## src/rtl/alu_result_fifo_pkg.sv

```systemverilog
// Shared widths, opcode constants and the entry layout for the ALU result FIFO.
// Opcodes at or above OPC_CMP_MIN belong to the compare group.
package alu_result_fifo_pkg;

    localparam int DEF_DATA_W = 8;
    localparam int DEF_OPC_W  = 3;
    localparam int DEF_DEPTH  = 4;

    localparam logic [DEF_OPC_W-1:0] OPC_ADD     = 3'd0;
    localparam logic [DEF_OPC_W-1:0] OPC_SUB     = 3'd1;
    localparam logic [DEF_OPC_W-1:0] OPC_MUL     = 3'd2;
    localparam logic [DEF_OPC_W-1:0] OPC_CMP_MIN = 3'd3;

    typedef struct packed {
        logic [DEF_OPC_W-1:0]  opc;
        logic [DEF_DATA_W-1:0] data;
    } entry_t;

endpackage

```

## src/rtl/alu_result_fifo_if.sv

```systemverilog
// Issue-credit and result valid/ready bundle between issuer/consumer and the result FIFO.
// The master side is the issuer/consumer; the slave side is the FIFO block.
interface alu_result_fifo_if
    import alu_result_fifo_pkg::*;
#(
    parameter int DATA_W = DEF_DATA_W,
    parameter int OPC_W  = DEF_OPC_W
);

    logic              issue_valid;
    logic [OPC_W-1:0]  issue_opc;
    logic              issue_ready;
    logic              res_valid;
    logic              res_ready;
    logic [DATA_W-1:0] res_data;
    logic [OPC_W-1:0]  res_opc;
    logic              res_is_cmp;

    modport master (
        output issue_valid, issue_opc, res_ready,
        input  issue_ready, res_valid, res_data, res_opc, res_is_cmp
    );

    modport slave (
        input  issue_valid, issue_opc, res_ready,
        output issue_ready, res_valid, res_data, res_opc, res_is_cmp
    );

endinterface

```

## src/rtl/alu_result_fifo_sync_fifo.sv

```systemverilog
// Small synchronous first-word-fall-through FIFO with occupancy count.
// A push into a full FIFO is accepted only when a pop frees the head slot in the same edge.
module sync_fifo #(
    parameter int WIDTH = 8,
    parameter int DEPTH = 4
) (
    input  logic                   clk,
    input  logic                   rst,
    input  logic                   i_push,
    input  logic [WIDTH-1:0]       i_pushData,
    input  logic                   i_pop,
    output logic [WIDTH-1:0]       o_headData,
    output logic                   o_full,
    output logic                   o_empty,
    output logic [$clog2(DEPTH):0] o_count
);

    localparam int PTR_W = $clog2(DEPTH);

    logic [WIDTH-1:0] r_mem [DEPTH];
    logic [PTR_W-1:0] r_wrPtr;
    logic [PTR_W-1:0] r_rdPtr;
    logic [PTR_W:0]   r_count;
    logic             w_doPush;
    logic             w_doPop;

    assign o_full   = (r_count == (PTR_W+1)'(DEPTH));
    assign o_empty  = (r_count == '0);
    assign w_doPop  = i_pop & ~o_empty;
    assign w_doPush = i_push & (~o_full | w_doPop);
    assign o_count  = r_count;

    // An empty FIFO presents zeros rather than stale storage contents.
    assign o_headData = o_empty ? '0 : r_mem[r_rdPtr];

    always_ff @(posedge clk) begin
        if (rst) begin
            r_wrPtr <= '0;
            r_rdPtr <= '0;
            r_count <= '0;
        end else begin
            r_wrPtr <= r_wrPtr + PTR_W'(w_doPush);
            r_rdPtr <= r_rdPtr + PTR_W'(w_doPop);
            r_count <= r_count + (PTR_W+1)'(w_doPush) - (PTR_W+1)'(w_doPop);
        end
    end

    always_ff @(posedge clk) begin
        if (!rst && w_doPush) begin
            r_mem[r_wrPtr] <= i_pushData;
        end
    end

endmodule

```

## src/rtl/alu_result_fifo.sv

```systemverilog
// Captures tagged ALU/compare results one clock after issue and queues them for a consumer.
// Issue credit counts stored entries plus the result still in flight.
module alu_result_fifo
    import alu_result_fifo_pkg::*;
#(
    parameter int DATA_W = DEF_DATA_W,
    parameter int OPC_W  = DEF_OPC_W,
    parameter int DEPTH  = DEF_DEPTH
) (
    input  logic                   clk,
    input  logic                   rst,
    alu_result_fifo_if.slave       bus,
    input  logic [DATA_W-1:0]      c_in,
    output logic [$clog2(DEPTH):0] count,
    output logic                   overflow
);

    localparam int ENT_W = OPC_W + DATA_W;
    localparam int CNT_W = $clog2(DEPTH) + 1;

    logic              r_pendV;
    logic [OPC_W-1:0]  r_pendOpc;
    logic              r_overflow;
    logic              w_full;
    logic              w_empty;
    logic              w_pop;
    logic [ENT_W-1:0]  w_head;
    logic [CNT_W-1:0]  w_count;
    logic [CNT_W:0]    w_credit;

    // Credit is built from registered state only, so issue_ready never depends on issue_valid.
    assign w_credit        = {1'b0, w_count} + (CNT_W+1)'(r_pendV);
    assign bus.issue_ready = (w_credit < (CNT_W+1)'(DEPTH));

    assign bus.res_valid              = ~w_empty;
    assign w_pop                      = bus.res_valid & bus.res_ready;
    assign {bus.res_opc, bus.res_data} = w_head;
    assign bus.res_is_cmp             = (bus.res_opc >= OPC_W'(OPC_CMP_MIN));

    assign count    = w_count;
    assign overflow = r_overflow;

    always_ff @(posedge clk) begin
        if (rst) begin
            r_pendV    <= 1'b0;
            r_pendOpc  <= '0;
            r_overflow <= 1'b0;
        end else begin
            r_pendV   <= bus.issue_valid & bus.issue_ready;
            r_pendOpc <= bus.issue_opc;
            if (r_pendV && w_full && !w_pop) begin
                r_overflow <= 1'b1;
            end
        end
    end

    sync_fifo #(
        .WIDTH (ENT_W),
        .DEPTH (DEPTH)
    ) u_fifo (
        .clk        (clk),
        .rst        (rst),
        .i_push     (r_pendV),
        .i_pushData ({r_pendOpc, c_in}),
        .i_pop      (w_pop),
        .o_headData (w_head),
        .o_full     (w_full),
        .o_empty    (w_empty),
        .o_count    (w_count)
    );

endmodule

```

## src/flat_wrapper.sv

```systemverilog
// flat-port wrapper written by rule: the top's interface ports become plain ports
module alu_result_fifo_flat import alu_result_fifo_pkg::*;
#(
    parameter int DATA_W = DEF_DATA_W,
    parameter int OPC_W  = DEF_OPC_W,
    parameter int DEPTH  = DEF_DEPTH
)
  (clk, rst, c_in, count, overflow, bus_issue_valid, bus_issue_opc, bus_res_ready, bus_issue_ready, bus_res_valid, bus_res_data, bus_res_opc, bus_res_is_cmp);
  alu_result_fifo_if #(.DATA_W(DATA_W), .OPC_W(OPC_W)) bus_i ();
  input  logic clk;
  input  logic rst;
  input  logic [DATA_W-1:0] c_in;
  output logic [$clog2(DEPTH):0] count;
  output logic overflow;
  input wire logic [$bits(bus_i.issue_valid)-1:0] bus_issue_valid;
  input wire logic [$bits(bus_i.issue_opc)-1:0] bus_issue_opc;
  input wire logic [$bits(bus_i.res_ready)-1:0] bus_res_ready;
  output wire logic [$bits(bus_i.issue_ready)-1:0] bus_issue_ready;
  output wire logic [$bits(bus_i.res_valid)-1:0] bus_res_valid;
  output wire logic [$bits(bus_i.res_data)-1:0] bus_res_data;
  output wire logic [$bits(bus_i.res_opc)-1:0] bus_res_opc;
  output wire logic [$bits(bus_i.res_is_cmp)-1:0] bus_res_is_cmp;
  assign bus_i.issue_valid = bus_issue_valid;
  assign bus_i.issue_opc = bus_issue_opc;
  assign bus_i.res_ready = bus_res_ready;
  assign bus_issue_ready = bus_i.issue_ready;
  assign bus_res_valid = bus_i.res_valid;
  assign bus_res_data = bus_i.res_data;
  assign bus_res_opc = bus_i.res_opc;
  assign bus_res_is_cmp = bus_i.res_is_cmp;
  alu_result_fifo #(.DATA_W(DATA_W), .OPC_W(OPC_W), .DEPTH(DEPTH)) u_core (.clk(clk), .rst(rst), .bus(bus_i), .c_in(c_in), .count(count), .overflow(overflow));
endmodule
```

## config.mk

```make
export PLATFORM = ihp-sg13g2
export DESIGN_NAME = alu_result_fifo_flat
export DESIGN_NICKNAME = d
export VERILOG_FILES = /design/src/rtl/alu_result_fifo_pkg.sv /design/src/rtl/alu_result_fifo_if.sv /design/src/rtl/alu_result_fifo_sync_fifo.sv /design/src/rtl/alu_result_fifo.sv /design/src/flat_wrapper.sv
export SDC_FILE = /design/constraint.sdc
export NUM_CORES = 1
export LEC_CHECK = 0
export BUFFER_PORTS_ARGS = -buffer_cell sg13g2_buf_2
export CELL_PAD_IN_SITES_DETAIL_PLACEMENT = 1
export CELL_PAD_IN_SITES_GLOBAL_PLACEMENT = 1
export CORE_ASPECT_RATIO = 1.4
export CORE_MARGIN = 18
export CORE_UTILIZATION = 40
export DETAILED_ROUTE_END_ITERATION = 6
export MAX_ROUTING_LAYER = Metal4
export PLACE_DENSITY = 0.74
export RECOVER_POWER = 100
export SYNTH_ARGS = -nofsm -noshare
export SYNTH_HDL_FRONTEND = slang
export SYNTH_HIERARCHICAL = 1
export SYNTH_SLANG_ARGS = --single-unit
```

## constraint.sdc

```tcl
create_clock -name clk -period 1.92 [get_ports clk]
set_input_delay 0.384 -clock clk [delete_from_list [all_inputs] [get_ports clk]]
set_output_delay 0.384 -clock clk [all_outputs]
set_load 0.01 [all_outputs]
```

## ihp-sg13g2_excerpts/config.mk

```make
# Excerpt of ihp-sg13g2/config.mk
# A value set with ?= is a default, which the design's own settings replace.
export DONT_USE_CELLS += \
sg13g2_lgcp_1 \
sg13g2_sighold \
sg13g2_slgcp_1 \
sg13g2_dfrbp_2
export IO_PLACER_V ?= Metal2
export IO_PLACER_H ?= Metal3
export CORE_MARGIN ?= 17.5
export PLACE_DENSITY ?= 0.65
export MIN_ROUTING_LAYER    ?= Metal2
export MAX_ROUTING_LAYER    ?= Metal5
```

## ihp-sg13g2_excerpts/tech.lef

```lef
# Excerpt of ihp-sg13g2/lef/sg13g2_tech.lef
LAYER Metal2
  TYPE ROUTING ;
  DIRECTION VERTICAL ;
  PITCH 0.48 ;
  WIDTH 0.20 ;
END Metal2
LAYER Metal3
  TYPE ROUTING ;
  DIRECTION HORIZONTAL ;
  PITCH 0.42 ;
  WIDTH 0.20 ;
END Metal3
LAYER Metal4
  TYPE ROUTING ;
  DIRECTION VERTICAL ;
  PITCH 0.48 ;
  WIDTH 0.20 ;
END Metal4
LAYER Metal5
  TYPE ROUTING ;
  DIRECTION HORIZONTAL ;
  PITCH 0.42 ;
  WIDTH 0.20 ;
END Metal5
# Excerpt of ihp-sg13g2/lef/sg13g2_stdcell.lef
SITE CoreSite
  CLASS CORE ;
  SIZE 0.48 BY 3.78 ;
END CoreSite
```

## ihp-sg13g2_excerpts/setRC.tcl

```tcl
# Excerpt of ihp-sg13g2/setRC.tcl
# kohm/um and pF/um, for estimates until the routed wires are extracted.
set_layer_rc -layer Metal2 -resistance 2.53519E-03 -capacitance 1.69121E-04
set_layer_rc -layer Metal3 -resistance 1.54329E-03 -capacitance 1.82832E-04
set_layer_rc -layer Metal4 -resistance 6.31424E-04 -capacitance 1.66454E-04
set_layer_rc -layer Metal5 -resistance 6.84051E-04 -capacitance 8.57431E-05
set_wire_rc -signal -resistance 2.07259E-03 -capacitance 1.73072E-04
set_wire_rc -clock -resistance 2.48603E-03 -capacitance 1.44812E-04
```

## ihp-sg13g2_excerpts/cells.lib

```liberty
/* Excerpt of the cell library that the flow read, with its values unchanged. Cells: for some kinds
   of gate, the type with the most total area after synthesis (run 1). It also covers part of the
   worst setup path after layout (run 1). Some of that path's arcs have their delay table, in full.
   Of an arc's conditions, only those that set its delay on the path are kept. The other tables are
   samples, cut to their first index points. Everything else is left out. */
/* ihp-sg13g2/lib/sg13g2_stdcell_typ_1p20V_25C.lib */
library (sg13g2_stdcell_typ_1p20V_25C) {
  delay_model : table_lookup;
  capacitive_load_unit (1,pf);
  leakage_power_unit : "1pW";
  time_unit : "1ns";
  voltage_unit : "1V";
  nom_temperature : 25;
  nom_voltage : 1.2;
  operating_conditions (sg13g2_stdcell_typ_1p20V_25C) {
    process : 1;
    temperature : 25;
    voltage : 1.2;
  }
  lu_table_template (TIMING_DELAY_7x7ds1) {
    variable_1 : input_net_transition;
    variable_2 : total_output_net_capacitance;
  }
  power_lut_template (passive_POWER_7x1ds1) {
    variable_1 : input_transition_time;
  }
  cell (sg13g2_buf_1) {
    area : 7.2576;
    pin (X) {
      direction : "output";
      function : "A";
      timing () {
        related_pin : "A";
        timing_sense : positive_unate;
        timing_type : combinational;
        cell_rise (TIMING_DELAY_7x7ds1) {
          index_1 ("0.0186, 0.0966, 0.174, 0.3294, 0.6408, 1.263, 2.5074");
          index_2 ("0.001, 0.0234, 0.039, 0.0648, 0.108, 0.18, 0.3");
          values ( \
            "0.0497009, 0.115315, 0.158891, 0.230819, 0.350969, 0.551218, 0.884669", \
            "0.0829743, 0.149228, 0.192875, 0.26469, 0.385024, 0.585176, 0.91895", \
            "0.103788, 0.170779, 0.214343, 0.286279, 0.406452, 0.606907, 0.940268", \
            "0.132908, 0.202704, 0.246186, 0.317797, 0.437829, 0.63809, 0.971759", \
            "0.172056, 0.249008, 0.292117, 0.363637, 0.483223, 0.683356, 1.01661", \
            "0.224761, 0.315172, 0.358203, 0.429152, 0.5489, 0.747993, 1.08054", \
            "0.295565, 0.406667, 0.45348, 0.525325, 0.64542, 0.845755, 1.1786" \
          );
        }
      }
    }
    pin (A) {
      direction : "input";
      capacitance : 0.00226339;
    }
  }
  cell (sg13g2_buf_8) {
    area : 23.5872;
    cell_leakage_power : 692.69;
    pin (X) {
      direction : "output";
      function : "A";
    }
    pin (A) {
      direction : "input";
      capacitance : 0.00856578;
    }
  }
  cell (sg13g2_dfrbpq_1) {
    area : 48.9888;
    cell_leakage_power : 510.516;
    pin (Q) {
      direction : "output";
      function : "IQ";
    }
    pin (CLK) {
      direction : "input";
      capacitance : 0.00276968;
      internal_power () {
        rise_power (passive_POWER_7x1ds1) {
          index_1 ("0.0186, 0.0966");
          values ( \
            "0.0110468, 0.0106605" \
          );
        }
      }
    }
    pin (D) {
      direction : "input";
      capacitance : 0.00141962;
    }
    pin (RESET_B) {
      direction : "input";
      capacitance : 0.00508666;
    }
    ff (IQ,IQN) {
      clear : "RESET_B'";
      clocked_on : "CLK";
      next_state : "D";
    }
  }
  cell (sg13g2_mux2_1) {
    area : 18.144;
    cell_leakage_power : 246.339;
    pin (X) {
      direction : "output";
      function : "(!S*A0)+(S*A1)";
    }
    pin (A0) {
      direction : "input";
      capacitance : 0.00278055;
    }
    pin (A1) {
      direction : "input";
      capacitance : 0.00288461;
    }
    pin (S) {
      direction : "input";
      capacitance : 0.00505031;
    }
  }
  cell (sg13g2_mux4_1) {
    area : 38.1024;
    pin (X) {
      direction : "output";
      function : "(A0*(!S0*!S1))+(A1*(S0*!S1))+(A2*(!S0*S1))+(A3*(S0*S1))";
      timing () {
        related_pin : "S0";
        timing_sense : negative_unate;
        timing_type : combinational;
        when : "(A2 * !A3 * S1)";
        cell_fall (TIMING_DELAY_7x7ds1) {
          index_1 ("0.0186, 0.0966, 0.174, 0.3294, 0.6408, 1.263, 2.5074");
          index_2 ("0.001, 0.0234, 0.039, 0.0648, 0.108, 0.18, 0.3");
          values ( \
            "0.194835, 0.275779, 0.316005, 0.376246, 0.473544, 0.633285, 0.898353", \
            "0.234428, 0.315231, 0.355565, 0.416041, 0.513167, 0.672991, 0.938279", \
            "0.259685, 0.3404, 0.380296, 0.440952, 0.538142, 0.697789, 0.963171", \
            "0.296848, 0.377372, 0.417106, 0.477745, 0.574825, 0.734406, 0.999884", \
            "0.352369, 0.433161, 0.472763, 0.533236, 0.630368, 0.789764, 1.05485", \
            "0.432988, 0.514317, 0.554269, 0.61458, 0.711835, 0.871289, 1.13639", \
            "0.545097, 0.628162, 0.66899, 0.729649, 0.827378, 0.987331, 1.25271" \
          );
        }
      }
    }
    pin (A0) {
      direction : "input";
      capacitance : 0.0027824;
    }
    pin (A1) {
      direction : "input";
      capacitance : 0.00275974;
    }
    pin (A2) {
      direction : "input";
      capacitance : 0.00278105;
    }
    pin (A3) {
      direction : "input";
      capacitance : 0.00284281;
    }
    pin (S0) {
      direction : "input";
      capacitance : 0.00824878;
    }
    pin (S1) {
      direction : "input";
      capacitance : 0.00501805;
    }
  }
  cell (sg13g2_nor2b_1) {
    area : 9.072;
    cell_leakage_power : 130.258;
    pin (Y) {
      direction : "output";
      function : "!(A+!B_N)";
      timing () {
        related_pin : "B_N";
        timing_sense : positive_unate;
        timing_type : combinational;
        cell_fall (TIMING_DELAY_7x7ds1) {
          index_1 ("0.0186, 0.0966, 0.174, 0.3294, 0.6408, 1.263, 2.5074");
          index_2 ("0.001, 0.0234, 0.039, 0.0648, 0.108, 0.18, 0.3");
          values ( \
            "0.0589287, 0.112919, 0.147915, 0.205441, 0.3015, 0.46138, 0.72774", \
            "0.0923238, 0.147495, 0.182569, 0.240117, 0.336242, 0.49602, 0.762228", \
            "0.113054, 0.169206, 0.204346, 0.261917, 0.358008, 0.517771, 0.78403", \
            "0.141796, 0.200574, 0.23575, 0.293502, 0.38953, 0.549345, 0.81555", \
            "0.180153, 0.243676, 0.279303, 0.336598, 0.432651, 0.592597, 0.858562", \
            "0.227179, 0.300972, 0.337455, 0.394904, 0.490573, 0.650177, 0.915576", \
            "0.280666, 0.371576, 0.412031, 0.471462, 0.567971, 0.728887, 0.994759" \
          );
        }
      }
    }
    pin (A) {
      direction : "input";
      capacitance : 0.00292348;
    }
    pin (B_N) {
      direction : "input";
      capacitance : 0.00226593;
    }
  }
}
```

# Cells and area after synthesis (run 1), for the excerpt's cell types
# cell_type count total_area_um2
set synth_cells_by_type {}
lappend synth_cells_by_type {dfrbpq_1 56 2743.4}
lappend synth_cells_by_type {mux2_1 44 798.3}
lappend synth_cells_by_type {mux4_1 11 419.1}
lappend synth_cells_by_type {nor2b_1 20 181.4}
lappend synth_cells_by_type {buf_8 3 70.8}
lappend synth_cells_by_type {buf_1 2 14.5}
lappend synth_cells_by_type {{other types (26)} 59 587.8}
lappend synth_cells_by_type {{all cells} 195 4815.3}

# Slew, load and delay along the final worst setup path (run 1)
# Extracted parasitics: loads include the wires, and delays are computed at the effective capacitance, not at the whole load.
dict set report layout_launch {
  path_kind {reg2out}
  launch_clk_at_ns 0.2312
}
# cell_type pins edge_in_out input_wire_delay_ns input_slew_ns fanout output_load_pF arc_delay_ns t_out_ns
set layout_arcs {}
lappend layout_arcs {dfrbpq_1 CLK->Q rise->rise 0.0000 0.0495 6 0.0617 0.3424 0.5736}
lappend layout_arcs {buf_1 A->X rise->rise 0.0003 0.2535 6 0.0769 0.3352 0.9091}
lappend layout_arcs {mux4_1 S0->X rise->fall 0.0012 0.3166 1 0.0052 0.3087 1.2190}
lappend layout_arcs {nor2b_1 B_N->Y fall->fall 0.0001 0.0492 1 0.0028 0.0763 1.2954}
lappend layout_arcs {buf_1 A->X fall->fall 0.0000 0.0434 1 0.0128 0.0923 1.3877}
dict set report layout_capture {
  t_arrival_ns 1.3879
  required_ns 1.5360
  slack_ns 0.1481
}

==> metrics, run 1 <==
hold path cells=2; Peak supply drop=3020 uV; Syn Area/Cell=between 20 and 25 um2; Gate Count Post-Synth=195; Layout fillers=~770; CTS buffer count=9; crit path max fanout=6; outcome=completed; Top FF cell, synth=dfrbpq_1; Slew @ Worst Pin=between 0.3 and 0.4 ns; Final Hold Fails=0; Initial Util=0.407; CP required=1.54 ns; DR WL/cell=26.4 um; most area-consuming cells after synthesis=dfrbpq_1 57%, mux2_1 17%, mux4_1 8.7%, nor2b_1 3.8%, buf_8 1.5%; Layout Skew=0.00176 ns; fin crit period=around 1.8 ns; CTS Hold Bufs=0; Yosys warning total=5; Post-Place Cell Area=5490 um2; most numerous cell on the critical path=buf_1; P per Cell Area=447 nW/um2; Rel. slew slack=0.874; Max Clk Rate=564 MHz; WL Metal3=~3200 um; FF+latch area=2740 um2; Worst Path Buf+Inv=2; minimum setup slack among reg-to-reg paths=0.25 ns; number of gates resized after CTS=0; area of the multi-input gates=approximately 1900 um2; number of max-cap violations=0; cell area after layout=5580 um2; chip height=roughly 170 um; class of the worst hold path=input port to flip-flop; Longest Clk Path Bufs=2; setup bufs post-CTS=0; Slew Limit Fails=0; DR WL Metal4=~180 um; top layer in use=Metal4; initial antenna violation count=0; crit path max-delay cell type=dfrbpq_1; IO Count=33; TritonCTS sink count=56; vias in the first global route=1,865; ratio of cells with drive above 1 in the final layout=0.0836; stages on the worst setup path=4; Setup WS post-layout=0.148 ns; Tot GR Track Use=0.0754; wire length on Metal2=4490 um; row cnt=34; synthesized cell area=4820 um2; sequential element share of the synthesized area=0.570; Chip Width=roughly 130 um; Yosys top cell area share=0.570; cells on worst reg2reg path=7; final period utilization=0.923; Setup TNS=0 ns; max-fanout violation count=0; ANT nets after route=0; grt ovf=0; Crit. End Element=output port; final wirelength=7890 um; I/O Buffers=32; Core Box Area=11,800 um2; HPWL after DPL=6240 um; DRC=0; max incr delay on CP=0.34 ns; CP Cell Sequence=buf_1 > mux4_1 > nor2b_1 > buf_1; largest net degree at the start of global routing=9; first-pass GRT wire length=12,700 um; leak pwr=393 nW; DRT Pass-1 Iters=4; pre-CTS worst setup slack=0.244 ns; diode count=0; # Taps=0; Crit path max-delay family=buffers and inverters; Tot Pwr=2.49 mW; H-tree levels=3; Startpoint Class=flip-flop; Yosys cell types=32; Placer Congestion=between 0.6 and 0.7; Nets=316; worst skew pair latency=0.23 ns; RSZ-0062 raised after global routing=false; DR iter-0 viols=66; Layout area overhead=15.9%; CTS Root Cell=buf_4; Vias/cell=5.51; Final Util=0.471; kind of critical path=flip-flop to output port; # setup viols final=0; TritonCTS clock tree=done; routed via count=1,648; area leader, netlist=dfrbpq_1; CP arrival=approximately 1.4 ns; Clock Pin Slew Worst Setup and Hold Paths=0.05 ns; die area=roughly 21,000 um2; register bit total from synthesis=56
## sequential cells by signal, indices dropped and copies added (netlist names)
register and cells:
u_core/u_fifo/r_mem 44, u_core/r_pendOpc 3, u_core/u_fifo/o_count 3, u_core/u_fifo/r_rdPtr 2
u_core/u_fifo/r_wrPtr 2, u_core/overflow 1, u_core/r_pendV 1
## worst register-to-register path, stage delays in order (launching register included)
cell and delay (ns):
dfrbpq_1 0.27, nor3_1 0.09, nor2b_1 0.14, or2_2 0.14
o21ai_1 0.10, nor4_2 0.27, buf_1 0.31, mux2_1 0.22
## power breakdown
| part | switching [mW] | internal [mW] |
|---|---|---|
| Clock | 0.234 | 0.173 |
| Sequential | 0.0553 | 1.77 |
| Combinational | 0.0887 | 0.168 |
| Total | 0.378 | 2.11 |
## cells by family after synthesis
kind of cell / count (synthesis) / synth area share
mux: 55 / 0.253
compound gates: 13 / 0.0271
flops: 56 / 0.570
simple gates: 50 / 0.0991
xor+xnor: 4 / 0.0121
buf+inv: 15 / 0.0362
other cells: 2 / 0.00301
## synth_stat cells (all sizes together) (2+ instances only)
| cell | count |
|---|---|
| dfrbpq | 56 |
| mux2 | 44 |
| nor2b | 21 |
| mux4 | 11 |
| buf | 10 |
| nor2 | 8 |
| o21ai | 6 |
| inv | 5 |
| nand2b | 4 |
| a21oi | 3 |
| or2 | 3 |
| a22oi | 2 |
| and2 | 2 |
| and3 | 2 |
| nand3 | 2 |
| nor3 | 2 |
| nor4 | 2 |
| tiehi | 2 |
| xnor2 | 2 |
| xor2 | 2 |
## per-stage QoR
step / cells / hold slack [ns]
3_5_place_dp: 290 / 0.310
4_1_cts: 299 / 0.287
6_report: 299 / 0.298
5_1_grt: 299 / 0.268
3_3_place_gp: 290 / 0.309
2_1_floorplan: 249 / 0.299
## layout make-up
cell class,count,share of cell area
clock buffer,9,0.0234
inverter,5,0.00488
multi-input combinational,122,0.337
sequential,56,0.492
tie,56,0.0728
timing repair buffer,51,0.0705
## layout by cell type (no fill, tap or decap), types with 6 or more instances in the layout
| master | n |
|---|---|
| mux2_1 | 44 |
| mux4_1 | 11 |
| o21ai_1 | 6 |
| buf_2 | 13 |
| buf_4 | 9 |
| nor2b_1 | 21 |
| nor2_1 | 8 |
| dfrbpq_1 | 56 |
| tiehi | 56 |
| buf_1 | 38 |
## metal layers
| layer | track usage | up-vias |
|---|---|---|
| Metal1 | - | 903 |
| Metal2 | 0.141 | 720 |
| Metal3 | 0.0806 | 25 |
| Metal4 | 0.00298 | 0 |
| Metal5 | - | - |
## path summary, 6_finish.rpt
check / from / endpoint
worst max-delay path: u_core/u_fifo/r_rdPtr[0]$_SDFF_PP0_ / bus_res_data[6]
worst max register to register: u_core/u_fifo/o_count[0]$_SDFF_PP0_ / u_core/u_fifo/r_mem[0][6]$_DFFE_PP_
worst min-delay path: bus_issue_opc[1] / u_core/r_pendOpc[1]$_SDFF_PP0_
worst min register to register: u_core/u_fifo/r_mem[0][0]$_DFFE_PP_ / u_core/u_fifo/r_mem[0][0]$_DFFE_PP_
Power figures use the tool's default switching activity.
==> run 2, diff against run 1 <==
CELL_PAD_IN_SITES_GLOBAL_PLACEMENT = 2   (was 1)
GPL_TIMING_DRIVEN = 0   (was unset)
PLACE_DENSITY = 0.83   (was 0.74)
SYNTH_HIERARCHICAL = unset   (was 1)
==> run 2 against run 1 <==
Sequential share of layout area shrank 0.14 points. Worst setup slack gained 0.0023 ns. Clock-buffer cell count is the same. Largest cell class unchanged. Area after synthesis shrank 0.64%. Clock power grew 1%. Global-route usage grew 0.45 points.
==> metrics, run 2 <==
Core Box Area=between 10,000 and 15,000 um2; fin crit period=1.77 ns; crit path max fanout=8; Gate Count Post-Synth=roughly 190; Yosys cell types=29; number of max-cap violations=0; kind of critical path=flip-flop to output port; leak pwr=370 nW; Rel. slew slack=0.880; CTS Root Cell=buf_4; Yosys top cell area share=0.573; Final Hold Fails=0; H-tree levels=3; commonest cells in the netlist=56 x dfrbpq_1, 42 x mux2_1, 14 x and2_1; class of the worst hold path=input port to flip-flop; Nets=315; DRT Pass-1 Iters=4; max reg flops=44; CTS Hold Bufs=0; Yosys warning total=1; area leader, netlist=dfrbpq_1; final wirelength=around 8000 um; top-count cell post-synth=dfrbpq_1; first-pass GRT wire length=12,800 um; # Taps=0; Placer Congestion=around 0.58; IO Count=33; most area-consuming cells after synthesis=dfrbpq_1 57%, mux2_1 16%, mux4_1 8.8%, and2_1 2.7%, buf_8 1.5%; DR iter-0 viols=70; worst skew pair latency=0.24 ns; Top FF cell, synth=dfrbpq_1; Startpoint Class=flip-flop; Max Clk Rate=565 MHz; ratio of cells with drive above 1 in the final layout=0.128; diode count=0; largest reg by FF count=u_core.u_fifo.r_mem; # setup viols final=0; max-fanout violation count=0; chip height=165 um; TritonCTS clock tree=done; WL Metal3=3250 um; ANT nets after route=0; Crit. End Element=output port; grt ovf=0; Peak supply drop=2270 uV; Initial Util=0.416; wire length on Metal2=4750 um; minimum setup slack among reg-to-reg paths=0.18 ns; Setup TNS=0 ns; Layout Skew=0.00538 ns; most frequent cells in the layout=56 x dfrbpq_1, 56 x tiehi, 42 x mux2_1, 31 x buf_1, 20 x buf_2; routed via count=1,610; initial antenna violation count=0; synthesized cell area=approximately 4800 um2; vias in the first global route=1,871; sequential element share of the synthesized area=0.573; register bit total from synthesis=56; DR WL Metal4=~27 um; pre-CTS worst setup slack=0.221 ns; Syn Area/Cell=roughly 25 um2; Vias/cell=5.40; DRC=0; die area=21,200 um2; Slew @ Worst Pin=around 0.3 ns; outcome=completed; HPWL after DPL=6300 um; Tot GR Track Use=0.0799; P per Cell Area=446 nW/um2; Layout area overhead=17.0%; I/O Buffers=32; CP arrival=1.39 ns; Longest Clk Path Bufs=2; Clock Pin Slew Worst Setup and Hold Paths=0.05 ns; DR WL/cell=27.0 um; Setup WS post-layout=0.150 ns; CP required=1.54 ns; Chip Width=128 um; setup bufs post-CTS=0; row cnt=33; final period utilization=0.922; Slew Limit Fails=0; largest net degree at the start of global routing=9; RSZ-0062 raised after global routing=false; CTS buffer count=9; number of gates resized after CTS=2; TritonCTS sink count=56
## run 2: cell count changes in the layout (fill, tap and decap cells not counted), sizes merged, moves of 3 or more
cell	delta
and2	+12
or2	-3
inv	+3
nor2b	-15
a21oi	+4
## run 2: kinds of logic after synthesis
kind of cell,after synthesis,synth area share
simple gates,45,0.0922
flops,56,0.573
buf+inv,18,0.0387
other cells,1,0.00152
compound gates,13,0.0269
mux,55,0.255
xor+xnor,4,0.0121
## run 2: routing by layer
| layer | vias to the layer above | track usage | part of all wire |
|---|---|---|---|
| Metal4 | 0 | 0 | 0.0034 |
| Metal2 | 706 | 0.158 | 0.59 |
| Metal3 | 6 | 0.0811 | 0.40 |
| Metal1 | 898 | - | - |
| Metal5 | - | - | 0 |
## run 2: area by class of cell
| class | instances | area [um2] |
|---|---|---|
| Inverter | 8 | 47.2 |
| Buffer | 10 | 90.7 |
| Clock buffer | 9 | 131 |
| Sequential cell | 56 | 2740 |
| Fill cell | 750 | 5900 |
| Multi-Input combinational cell | 117 | 1840 |
| Timing Repair Buffer | 42 | 339 |
| Tie cell | 56 | 406 |
## run 2: through the flow
stage | cells | hold slack (ns) | utilization | cell area (um2) | power (mW)
after detailed placement | 289 | 0.290 | 0.482 | 5550 | 2.11
final | 298 | 0.296 | 0.487 | 5600 | 2.50
after global placement | 279 | 0.285 | 0.476 | 5470 | 2.10
after CTS | 298 | 0.282 | 0.495 | 5690 | 2.53
after floorplan | 247 | 0.295 | - | 5180 | 2.03
after global routing | 298 | 0.268 | 0.487 | 5600 | 2.59
## run 2: path summary, 6_finish.rpt
kind / startpoint / end / cells past startpoint
setup reg to reg: u_core.u_fifo.o_count[0]$_SDFF_PP0_ / u_core.u_fifo.r_mem[3][10]$_DFFE_PP_ / 8
hold / removal: bus_issue_opc[1] / u_core.r_pendOpc[1]$_SDFF_PP0_ / 2
hold reg to reg: u_core.overflow$_SDFFE_PP0P_ / u_core.overflow$_SDFFE_PP0P_ / 2
setup / recovery: u_core.u_fifo.r_rdPtr[0]$_SDFF_PP0_ / bus_res_data[0] / 6
## run 2: power breakdown
part           switching [mW]  internal [mW]  total, mW
clock                   0.239          0.173      0.413
sequential             0.0592           1.78       1.84
combinational          0.0853          0.158      0.244
total                   0.384           2.11       2.50
## run 2: worst max-delay path, cell delays in order, from the launching register on
cell and delay, ns:
dfrbpq_1 0.18, buf_2 0.12, buf_1 0.14, buf_2 0.25, mux4_1 0.28, and2_1 0.09
buf_2 0.08
==> run 3, diff against run 2 <==
ABC_AREA = 1   (was unset)
CORE_UTILIZATION = 39   (was 40)
CTS_CLUSTER_SIZE = 5   (was unset)
MAX_ROUTING_LAYER = unset   (was Metal4)
PLACE_DENSITY = 0.88   (was 0.83)
==> run 3 against run 2 <==
Routed wire length increased by 33%. Total power up 36%. Clock power rose by 1%. Die area grew 6.2%. Cell area increased by 4.0%. Sequential power is 12% higher. Register-to-register slack improved by 0.23 ns. Critical path type unchanged. Largest power group unchanged.
==> metrics, run 3 <==
Slew Limit Fails=0; die area=22,600 um2; TritonCTS sink count=56; Tot GR Track Use=0.0691; IO Count=33; Post-Place Cell Area=5850 um2; DR WL/cell=25.0 um; H-tree levels=3; routed via count=2,280; setup bufs post-CTS=0; Layout Skew=0.00566 ns; max reg flops=44; max-fanout violation count=0; Slew @ Worst Pin=0.272 ns; Clock Pin Slew Worst Setup and Hold Paths=about 0.05 ns; diode count=0; most frequent cells in the layout=57 x o21ai_1, 56 x nand2_1, 56 x tiehi, 55 x dfrbpq_1, 35 x buf_2; # setup viols final=0; fin crit period=1.78 ns; DR iter-0 viols=98; Vias/cell=5.35; outcome=completed; TritonCTS clock tree=done; top-count cell post-synth=o21ai_1; wire length on Metal2=between 6000 and 7000 um; Top FF cell, synth=dfrbpq_1; class of the worst hold path=input port to flip-flop; synthesized cell area=5050 um2; initial antenna violation count=0; ANT nets after route=0; WL Metal3=3990 um; Chip Width=around 130 um; Initial Util=0.400; kind of critical path=flip-flop to output port; # Taps=0; grt ovf=0; Syn Area/Cell=16.0 um2; I/O Buffers=31; RSZ-0062 raised after global routing=false; crit path max fanout=8; area of the multi-input gates=about 1800 um2; commonest cells in the netlist=57 x o21ai_1, 56 x dfrbpq_1, 52 x nand2_1; first-pass GRT wire length=16,600 um; most area-consuming cells after synthesis=dfrbpq_1 54%, o21ai_1 10%, nand2_1 7.5%, a21oi_1 4.7%, nand2b_1 3.9%; Layout area overhead=15.1%; P per Cell Area=584 nW/um2; Startpoint Class=flip-flop; area leader, netlist=dfrbpq_1; CTS Root Cell=buf_4; Layout fillers=935; Longest Clk Path Bufs=2; DRC=0; Placer Congestion=0.478; Setup TNS=0 ns; CTS buffer count=9; register bit total from synthesis=56; final period utilization=0.927; final wirelength=10,700 um; Nets=443; CP required=1.54 ns; largest reg by FF count=u_core.u_fifo.r_mem; Rel. slew slack=0.892; number of max-cap violations=0; DRT Pass-1 Iters=4; DR WL Metal4=297 um; Setup WS post-layout=approximately 0.14 ns; Final Hold Fails=0; worst skew pair latency=around 0.24 ns; Yosys warning total=1; Gate Count Post-Synth=315; cell area after layout=5820 um2; HPWL after DPL=8340 um; most common cell after layout, fill and taps aside=o21ai_1; Max Clk Rate=around 560 MHz; Yosys cell types=25; pre-CTS worst setup slack=~0.11 ns; CTS Hold Bufs=0; ratio of cells with drive above 1 in the final layout=0.122; largest net degree at the start of global routing=9; Peak supply drop=a little under 4000 uV; sequential element share of the synthesized area=0.543; number of gates resized after CTS=4; chip height=171 um; row cnt=35; CP arrival=approximately 1.4 ns; leak pwr=404 nW; Core Box Area=roughly 13,000 um2; FF+latch area=2750 um2; vias in the first global route=approximately 2,400; Crit. End Element=output port; Yosys top cell area share=0.543
run 3: changes by cell type after synthesis, moves of 5 or more:
cell	previous run	this run
a21oi_1	7	26
and2_1	14	0
inv_1	7	33
mux2_1	42	0
mux4_1	11	0
nand2_1	1	52
nand2_2	0	6
nand2b_1	3	22
nand3_1	4	19
nor2_1	8	3
nor2_2	0	5
o21ai_1	4	57
run 3: worst paths after layout:
| check | cells past startpoint | startpoint | to | slack, ns |
|---|---|---|---|---|
| max | 9 | u_core.u_fifo.r_rdPtr[0]$_SDFF_PP0_ | bus_res_data[6] | 0.14 |
| min | 2 | rst | u_core.overflow$_SDFFE_PP0P_ | 0.27 |
| max reg2reg | 9 | u_core.u_fifo.o_count[1]$_SDFF_PP0_ | u_core.u_fifo.r_mem[1][8]$_DFFE_PP_ | 0.41 |
| min reg2reg | 2 | u_core.u_fifo.r_mem[1][6]$_DFFE_PP_ | u_core.u_fifo.r_mem[1][6]$_DFFE_PP_ | 0.29 |
run 3: critical path, cell delays in order (launching register included):
cell,delay [ns]
dfrbpq_2,0.22
inv_2,0.08
buf_2,0.11
buf_2,0.15
buf_2,0.13
buf_2,0.15
a21oi_1,0.09
o21ai_1,0.06
a21oi_1,0.08
buf_2,0.09
run 3: cell type report:
cell class	instances	share of cell area
timing repair buffer	47	0.0680
buffer	19	0.0309
multi-input combinational	205	0.304
clock buffer	9	0.0224
sequential	56	0.472
inverter	34	0.0330
tie	56	0.0698
run 3: kinds of logic after synthesis:
family | synth area share
AO/OA/AOI/OAI | 0.151
XOR/XNOR | 0.00574
buffers and inverters | 0.0969
flip-flops | 0.543
other | 0.00144
AND/OR/NAND/NOR | 0.202
run 3: layer usage:
layer | GRT usage | vias to the layer above | part of all wire
Metal5 | 0 | - | 0
Metal4 | 0.000426 | 0 | 0.028
Metal3 | 0.0883 | 27 | 0.37
Metal2 | 0.204 | 1024 | 0.60
Metal1 | - | 1229 | -
run 3: metrics by stage:
| step | instances | utilization | hold slack [ns] | total power [mW] |
|---|---|---|---|---|
| after floorplan | 370 | - | 0.264 | 2.68 |
| after global placement | 401 | 0.454 | 0.275 | 2.99 |
| after detailed placement | 417 | 0.463 | 0.279 | 3.06 |
| after CTS | 426 | 0.474 | 0.240 | 3.48 |
| after global routing | 426 | 0.461 | 0.252 | 3.60 |
| final | 426 | 0.461 | 0.270 | 3.40 |
run 3: power breakdown:
part	internal (mW)	switching [mW]
combinational	0.396	0.516
sequential	1.96	0.110
clock	0.173	0.244
total	2.53	0.870
